`src/rtl/wb_trace_fifo.sv`:
```
// Trace FIFO capturing register-file and data-memory write events from a CPU core.
// Up to two events enter per cycle (GRF first); the head is presented first-word-fall-through.
module wb_trace_fifo #(
    parameter int DEPTH = 8
) (
    input  logic                     clk,
    input  logic                     reset,
    input  logic [31:0]              pc,
    input  logic                     grf_we,
    input  logic [4:0]               grf_addr,
    input  logic [31:0]              grf_wdata,
    input  logic                     dm_we,
    input  logic [31:0]              dm_addr,
    input  logic [31:0]              dm_wdata,
    output logic                     out_valid,
    input  logic                     out_ready,
    output logic                     out_type,
    output logic [31:0]              out_pc,
    output logic [31:0]              out_addr,
    output logic [31:0]              out_data,
    output logic [$clog2(DEPTH):0]   count,
    output logic                     overflow,
    output logic [15:0]              drop_cnt
);
    localparam int AW = $clog2(DEPTH);
    localparam int CW = AW + 1;

    typedef struct packed {
        logic        typ;
        logic [31:0] pc;
        logic [31:0] addr;
        logic [31:0] data;
    } entry_t;

    entry_t          mem_q [DEPTH];
    logic [AW-1:0]   wr_ptr_q, wr_ptr_d;
    logic [AW-1:0]   rd_ptr_q, rd_ptr_d;
    logic [CW-1:0]   count_q, count_d;
    logic            overflow_q, overflow_d;
    logic [15:0]     drop_q, drop_d;

    logic            grf_ev_s, dm_ev_s, pop_s, push_grf_s, push_dm_s;
    logic [CW-1:0]   cap_s;
    logic [1:0]      n_drop_s;
    logic [16:0]     drop_sum_s;
    logic [AW-1:0]   dm_slot_s;
    entry_t          head_s;

    // Admission: capacity counts a same-edge pop; GRF wins the last free slot.
    always_comb begin
        grf_ev_s   = grf_we && (grf_addr != 5'd0);
        dm_ev_s    = dm_we;
        pop_s      = (count_q != {CW{1'b0}}) && out_ready;
        cap_s      = CW'(DEPTH) - count_q + CW'(pop_s);
        push_grf_s = grf_ev_s && (cap_s != {CW{1'b0}});
        push_dm_s  = dm_ev_s && (cap_s > CW'(push_grf_s));
        n_drop_s   = {1'b0, grf_ev_s && !push_grf_s} + {1'b0, dm_ev_s && !push_dm_s};
        dm_slot_s  = wr_ptr_q + AW'(push_grf_s);
        drop_sum_s = {1'b0, drop_q} + {15'd0, n_drop_s};
        wr_ptr_d   = wr_ptr_q + AW'(push_grf_s) + AW'(push_dm_s);
        rd_ptr_d   = rd_ptr_q + AW'(pop_s);
        count_d    = count_q + CW'(push_grf_s) + CW'(push_dm_s) - CW'(pop_s);
        overflow_d = overflow_q || (n_drop_s != 2'd0);
        if (drop_sum_s[16]) begin
            drop_d = 16'hFFFF;
        end else begin
            drop_d = drop_sum_s[15:0];
        end
    end

    // Control state: pointers, occupancy and sticky drop accounting.
    always_ff @(posedge clk or negedge reset) begin
        if (!reset) begin
            wr_ptr_q   <= {AW{1'b0}};
            rd_ptr_q   <= {AW{1'b0}};
            count_q    <= {CW{1'b0}};
            overflow_q <= 1'b0;
            drop_q     <= 16'd0;
        end else begin
            wr_ptr_q   <= wr_ptr_d;
            rd_ptr_q   <= rd_ptr_d;
            count_q    <= count_d;
            overflow_q <= overflow_d;
            drop_q     <= drop_d;
        end
    end

    // Entry storage; contents are don't-care until covered by count, so no reset.
    always_ff @(posedge clk) begin
        if (reset && push_grf_s) begin
            mem_q[wr_ptr_q] <= '{typ: 1'b0, pc: pc, addr: {27'd0, grf_addr}, data: grf_wdata};
        end
        if (reset && push_dm_s) begin
            mem_q[dm_slot_s] <= '{typ: 1'b1, pc: pc, addr: dm_addr, data: dm_wdata};
        end
    end

    // Head presentation, zeroed whenever the FIFO is empty.
    always_comb begin
        head_s    = mem_q[rd_ptr_q];
        out_valid = (count_q != {CW{1'b0}});
        out_type  = 1'b0;
        out_pc    = 32'd0;
        out_addr  = 32'd0;
        out_data  = 32'd0;
        if (out_valid) begin
            out_type = head_s.typ;
            out_pc   = head_s.pc;
            out_addr = head_s.addr;
            out_data = head_s.data;
        end else begin
            out_type = 1'b0;
        end
    end

    assign count    = count_q;
    assign overflow = overflow_q;
    assign drop_cnt = drop_q;

endmodule
```
`config.mk`:
```
export PLATFORM = ihp-sg13g2
export DESIGN_NAME = wb_trace_fifo
export DESIGN_NICKNAME = d
export VERILOG_FILES = /design/src/rtl/wb_trace_fifo.sv
export SDC_FILE = /design/constraint.sdc
export NUM_CORES = 1
export LEC_CHECK = 0
export BUFFER_PORTS_ARGS = -buffer_cell sg13g2_buf_1
export CORE_MARGIN = 20
export CORE_UTILIZATION = 42
export DETAILED_ROUTE_END_ITERATION = 7
export GPL_TIMING_DRIVEN = 0
export PLACE_DENSITY = 0.6
export REMOVE_ABC_BUFFERS = 1
export SLEW_MARGIN = 20
export SYNTH_ARGS = -nofsm -noshare
export SYNTH_HDL_FRONTEND = slang
export SYNTH_SLANG_ARGS = --single-unit
```
`constraint.sdc`:
```
create_clock -name clk -period 2 [get_ports clk]
set_clock_uncertainty 0.1 [all_clocks]
set_input_delay 0.4 -clock clk [delete_from_list [all_inputs] [get_ports clk]]
set_output_delay 0.4 -clock clk [all_outputs]
set_load 0.01 [all_outputs]
```
### Yosys cells after proc, flatten, opt, wreduce, memory -nomap -nowiden

Memory sizes are Yosys's and may differ from the RTL's.
Index checks and enable logic that the tools add are counted.

* add/subtract/negate cells: 10
* multiply operators: 0
* div/mod/pow operators: 0
* order comparisons: 1
* equality and inequality tests: 0
* shift-type cells: 0
* mux-type cells: 9
* bitwise gates (word level): 0
* reductions and logical operators: 15

Operators with widths (count)
* 32-bit 2-to-1 mux: 3
* 16-bit by 2-bit adder with 17-bit output: 1
* 16-bit 2-to-1 mux: 1
* 4-bit by 1-bit adder with 4-bit output: 3
* 3-bit by 1-bit adder with 3-bit output: 3
* 1-bit logical AND: 8
* 4-bit nonzero test: 2
* 1-bit 2-to-1 mux: 5
* 5-bit nonzero test: 1
* 4-bit by 1-bit > comparator with 1-bit output: 1
* 4-bit by 1-bit subtractor with 4-bit output: 1
* 4-bit subtractor, first input constant: 1
* 1-bit by 1-bit adder with 2-bit output: 1
* 1-bit logical NOT: 2
* 2-bit nonzero test: 1
* 1-bit logical OR: 1

* bits in registers: 27
* latch bits: 0
* memory bits (writable): 776
* memory bits (read-only): 0
* input port bits: 138
* output and inout port bits: 119
* word-level logic and storage cells: 41
* memories: 1

Memory list
* mem_q: depth 8, bits a word 97, read ports 1, clocked after Yosys merged registers in 0, write ports 2, RTL line 35 `entry_t mem_q [DEPTH];`

### Depth between registers and ports, before layout

* depth in word-level cells: 12
* gate-level depth with buffers: 13
* depth with buffers taken out: 8

### Worst setup path before layout

No wires, ideal clock.

* path type: input to register
* start: input port out_ready
* end: memory mem_q[6][92] (netlist name)
* library setup time: 122 ps
* data arrival time: 1563 ps
* data required time: 1778 ps
* path slack: 215 ps
* stages: 11
* cells stage by stage: buf_8 -> xnor2_1 -> and3_2 -> buf_8 -> buf_16 -> nor3_1 -> a221oi_1 -> buf_8 -> buf_16 -> buf_8 -> mux2_1

RTL lines
* from (decl): RTL line 16 `input logic out_ready,`
* to (decl): RTL line 35

### Worst setup path after layout

* start: register count_q[0], in the netlist count[0]
* end: register wr_ptr_q[2]

* cells in the longest elaborated chain, start to end: 8
* elaborated cells on any way between the ends: 10

RTL lines
* from (decl): RTL line 38 `logic [CW-1:0] count_q, count_d;`
* from (signal assigned): RTL line 76 `count_q <= {CW{1'b0}};`
* from (signal assigned): RTL line 82 `count_q <= count_d;`
* branches (longest 2 deep; another with 4-bit subtractor)
* 4-bit by 1-bit adder with 4-bit output *: RTL line 54 `cap_s = CW'(DEPTH) - count_q + CW'(pop_s);`
* 4-bit nonzero test: RTL line 55 `push_grf_s = grf_ev_s && (cap_s != {CW{1'b0}});`
* 1-bit logical AND: RTL line 55
* 4-bit by 1-bit > comparator with 1-bit output: RTL line 56 `push_dm_s = dm_ev_s && (cap_s > CW'(push_grf_s));`
* 1-bit logical AND: RTL line 56
* 3-bit by 1-bit adder with 3-bit output *: RTL line 60 `wr_ptr_d = wr_ptr_q + AW'(push_grf_s) + AW'(push_dm_s);`
* net wr_ptr_d[2]: RTL line 36 `logic [AW-1:0] wr_ptr_q, wr_ptr_d;`
* to (signal assigned): RTL line 74 `wr_ptr_q <= {AW{1'b0}};`
* to (signal assigned): RTL line 80 `wr_ptr_q <= wr_ptr_d;`
* to (decl): RTL line 36

Mark *: on every way through the listed nets, which the timed path passes.

==> results.txt <==
The run finished, with violations left. The checks that failed: max-fanout violations, negative setup slack. The routed wirelength normalized by instance count is 38.9 um.

The number of global-route vias before repair was 32,100. The maximum number of buffers from clock root to sink is 3. The clock network power share came out at 0.188. The max-fanout violation count was 1. The area of the die came out at 213,000 um2. The largest single stage delay on the critical path is 200 ps.

The netlist uses 40 different library cells. The initial antenna violation count is 1. The net count of the finished layout is 5,343. For this run, the register share of the synthesized area comes to 0.526. The power per cell area is ~770 nW/um2. The tapcell count is 0. The peak fanout along the critical path is 3. Derived from the worst setup path, the maximum achievable clock frequency is 0.447 GHz. The critical path data required time came out at 2120 ps. The clock latency on the worst-skew pair came out at 360 ps. The finished cells cover around 100,000 um2. Among the stages of the critical path, the cell type that occurs most often is sg13g2_buf_1. The via density per instance is 6.22. Fill cells in the final layout number 8,525. For this run, the number of Yosys warnings is 1. The first global-routing pass estimated 276,000 um of wire. The final instance count without filler cells is 5,215.

The max-slew violation count came out at 0. The total routed wirelength came out at 203,000 um. Yosys attributes the largest share of cell area to sg13g2_dfrbpq_1, sg13g2_mux4_1, sg13g2_o21ai_1, sg13g2_mux2_1, sg13g2_nand2_1.

The number of setup violations in the final report is 577. The critical path data arrival time came out at between 2000 and 2500 ps. The final antenna diode count is 0. The net switching power of the design came out at 0.0194 W. The portion of total power attributed to sequential cells is 0.443. The count of input and output buffers is 256. The tree is rooted in a sg13g2_buf_16.

The class of the tightest hold or removal check is in -> reg. In this run the vertical extent of the chip is between 400 and 500 um. The instance area after placement is 79,700 um2.

The via count came out at 32,400. The mux cell area share after synthesis is 0.162. Clock-pin slew was measured on the worst setup and hold paths at 30 ps. The routed length on Metal4 is around 11,000 um.

The pre-antenna-repair detailed-routing pass consisted of 5 iterations. The part of the power in combinational logic came out at 0.369. The total number of H-tree levels is 4.

about 260 I/O pins were placed. The sum of negative setup slack came out at -36,860 ps. The sum of buffers and inverters on the critical path came out at 19. After synthesis the netlist holds a flip-flop and latch count of 803. In this run, CTS created clock tree buffers numbering 118. The signed area change from the synthesized netlist to the final layout is 34.3%.

The sum of Metal3 wire segment lengths after detailed routing came out at about 90,000 um. Setup repair after global routing could not meet its margin everywhere. The maximum number of pins on one net before global-route repair is 17.

The worst setup path is captured at a flip-flop. The clock sink total came out at 803. The final weighted congestion of routability-driven global placement is 0.533. The number of placed instances, taps included, is just under 5,000. The number of core rows is 110. The critical path goes through buf_8, xnor2_1, buf_1, buf_1, buf_1, buf_1, buf_1, buf_1, buf_1, buf_1, buf_1, buf_2, buf_1, buf_1, buf_1, buf_1, buf_1, buf_1, buf_1, buf_1, a221oi_1, xor2_1. On the critical path the largest part of the delay comes from buffers and inverters.

The most used flip-flop cell after synthesis is sg13g2_dfrbpq_1. The multi-input logic area is 28,400 um2. The storage element area is between 30,000 and 40,000 um2. The clock period minus worst slack came out at 2240 ps.

The sum of overflow across all layers after global routing is 0. In this run the static leakage power is 5670 nW. The worst relative slew slack came out at 0.845.

The setup slack of the critical path after layout is -239 ps. By instance count, the leading cell after synthesis is sg13g2_dfrbpq_1. The setup path with the least slack is of type reg -> reg. TritonCTS built the clock tree. Of the total synthesized cell area, the portion taken by XOR and XNOR cells is 0.00252.

The final hold violation count was 0. The floorplan step defined a core boundary enclosing 175,000 um2. The average instance in the mapped netlist occupies 19.8 um2. The die boundary width is 462 um.

The fraction of power spent switching nets is 0.252. The proportion of netlist area held by the largest area contributor is 0.526. Across every metal layer, demand over resource in global routing totals 0.115. After layout, the design draws a total of 0.0771 W. The synthesized-area fraction occupied by and/or/nand/nor cells came out at 0.0754. After synthesis, the largest family of logic cells by area is multiplexers.

The slew of the pin with the lowest slew margin is 390 ps. In the final layout, the share of cells above drive strength 1 is 0.198. The remaining design rule violation count is 0. Counting every instance in the synthesized netlist gives 3,786.

Internal power comes to 0.0577 W. Hold is met by 163 ps. The startpoint type of the worst setup path is a flip-flop. The combined area of all synthesized cells is roughly 75,000 um2.

The number of routed nets with antenna violations is 0. The detailed placer's ending HPWL is 141,000 um. The initial core utilization came out at 0.427.

The biggest area contributor in the post-synthesis netlist is sg13g2_dfrbpq_1. The worst ir drop on vdd came out at 26.2 mV. The library cell contributing the largest single delay on the critical path is sg13g2_dfrbpq_2. The total routed wire length on the Metal2 layer is 100,000 um. The first routing iteration left 2,106 violations. By count the netlist is led by sg13g2_dfrbpq_1, sg13g2_o21ai_1, sg13g2_nand2_1, sg13g2_inv_1, sg13g2_mux2_1.

Of the available clock period, the critical path in the final layout requires 1.12. The compound-gate portion of the synthesized area is 0.127. The max-capacitance violation count is 0.
==> path summary, 6_finish.rpt <==
path,from,to,slack (ps),cells after the start
max,count[0]$_DFF_PN0_,wr_ptr_q[2]$_DFF_PN0_,-240,22
min,grf_addr[2],mem_q[3][34]$_DFFE_PP_,160,3
max reg2reg,count[0]$_DFF_PN0_,wr_ptr_q[2]$_DFF_PN0_,-240,22
min reg2reg,mem_q[6][61]$_DFFE_PP_,mem_q[6][61]$_DFFE_PP_,180,2
max in group asynchronous,reset,drop_cnt[5]$_DFF_PN0_,1310,2
min in group asynchronous,reset,count[2]$_DFF_PN0_,280,2
==> placed cells by master, fill, tap and decap left out, drive strengths merged, types with 10 or more instances in the layout <==
master     n
nand2b   110
a22oi    237
inv      407
nor2      27
a21oi    104
nor3      25
xnor2     11
and2      10
buf     1103
tiehi    776
a21o      80
mux4     194
nand3     21
nand4     14
dfrbpq   803
a221oi    11
mux2     260
nand2    461
o21ai    530
==> metrics by stage <==
step,setup slack (ps),util
2_1_floorplan,-5140,-
3_3_place_gp,-9390,0.437
3_5_place_dp,-2350,0.455
4_1_cts,-117,0.523
5_1_grt,-352,0.573
6_report,-239,0.573
==> cells by family (layout without fill, tap and decap cells) <==
family / Yosys count / after routing
other cells: 1 / 776
compound gates: 962 / 962
mux: 454 / 454
flops: 803 / 803
simple gates: 697 / 697
buf+inv: 856 / 1510
xor+xnor: 13 / 13
==> power by group through the flow <==
stage / clock [W] / combinational, W / sequential [W]
after floorplan: 0 / 0.0139 / 0.0340
after global placement: 0 / 0.0176 / 0.0349
after detailed placement: 0 / 0.0202 / 0.0342
after CTS: 0.0145 / 0.0236 / 0.0341
after global routing: 0.0151 / 0.0303 / 0.0347
final: 0.0145 / 0.0285 / 0.0342
==> worst register-to-register path, delay by kind of cell (launching register included) <==
family                    cells  stage delay, ps
buffers and inverters        19            1340
xor gates and xnor gates      2             270
AOI/OAI and AO/OA             1             190
DFF                           1             200
==> metal layers <==
layer   GRT usage  vias up  part of all wire
Metal4    0.00797       51             0.056
Metal3      0.192     1231              0.45
Metal1          -    15900                 -
Metal2      0.269    15200              0.49
Metal5   0.000221        -            0.0027
==> area by class of cell <==
| cell class | instances | area share |
|---|---|---|
| multi-input combinational | 2126 | 0.283 |
| tie | 776 | 0.0561 |
| timing repair buffer | 973 | 0.189 |
| inverter | 407 | 0.0221 |
| clock buffer | 130 | 0.0587 |
| sequential | 803 | 0.392 |
==> flip-flops by register name, summed over array words and instances, names as in the netlist <==
register and cells:
mem_q 776, overflow 1, rd_ptr_q 3, drop_cnt 16, count 4, wr_ptr_q 3
==> repair_timing <==
action                                  in CTS  in global routing
setup buffers                              130                209
pin swaps                                   43                176
hold buffers                                 0                  0
endpoints found under the setup margin     892                873
gates resized for setup                    920                818
No activity file was read; power rests on OpenSTA's default activity.
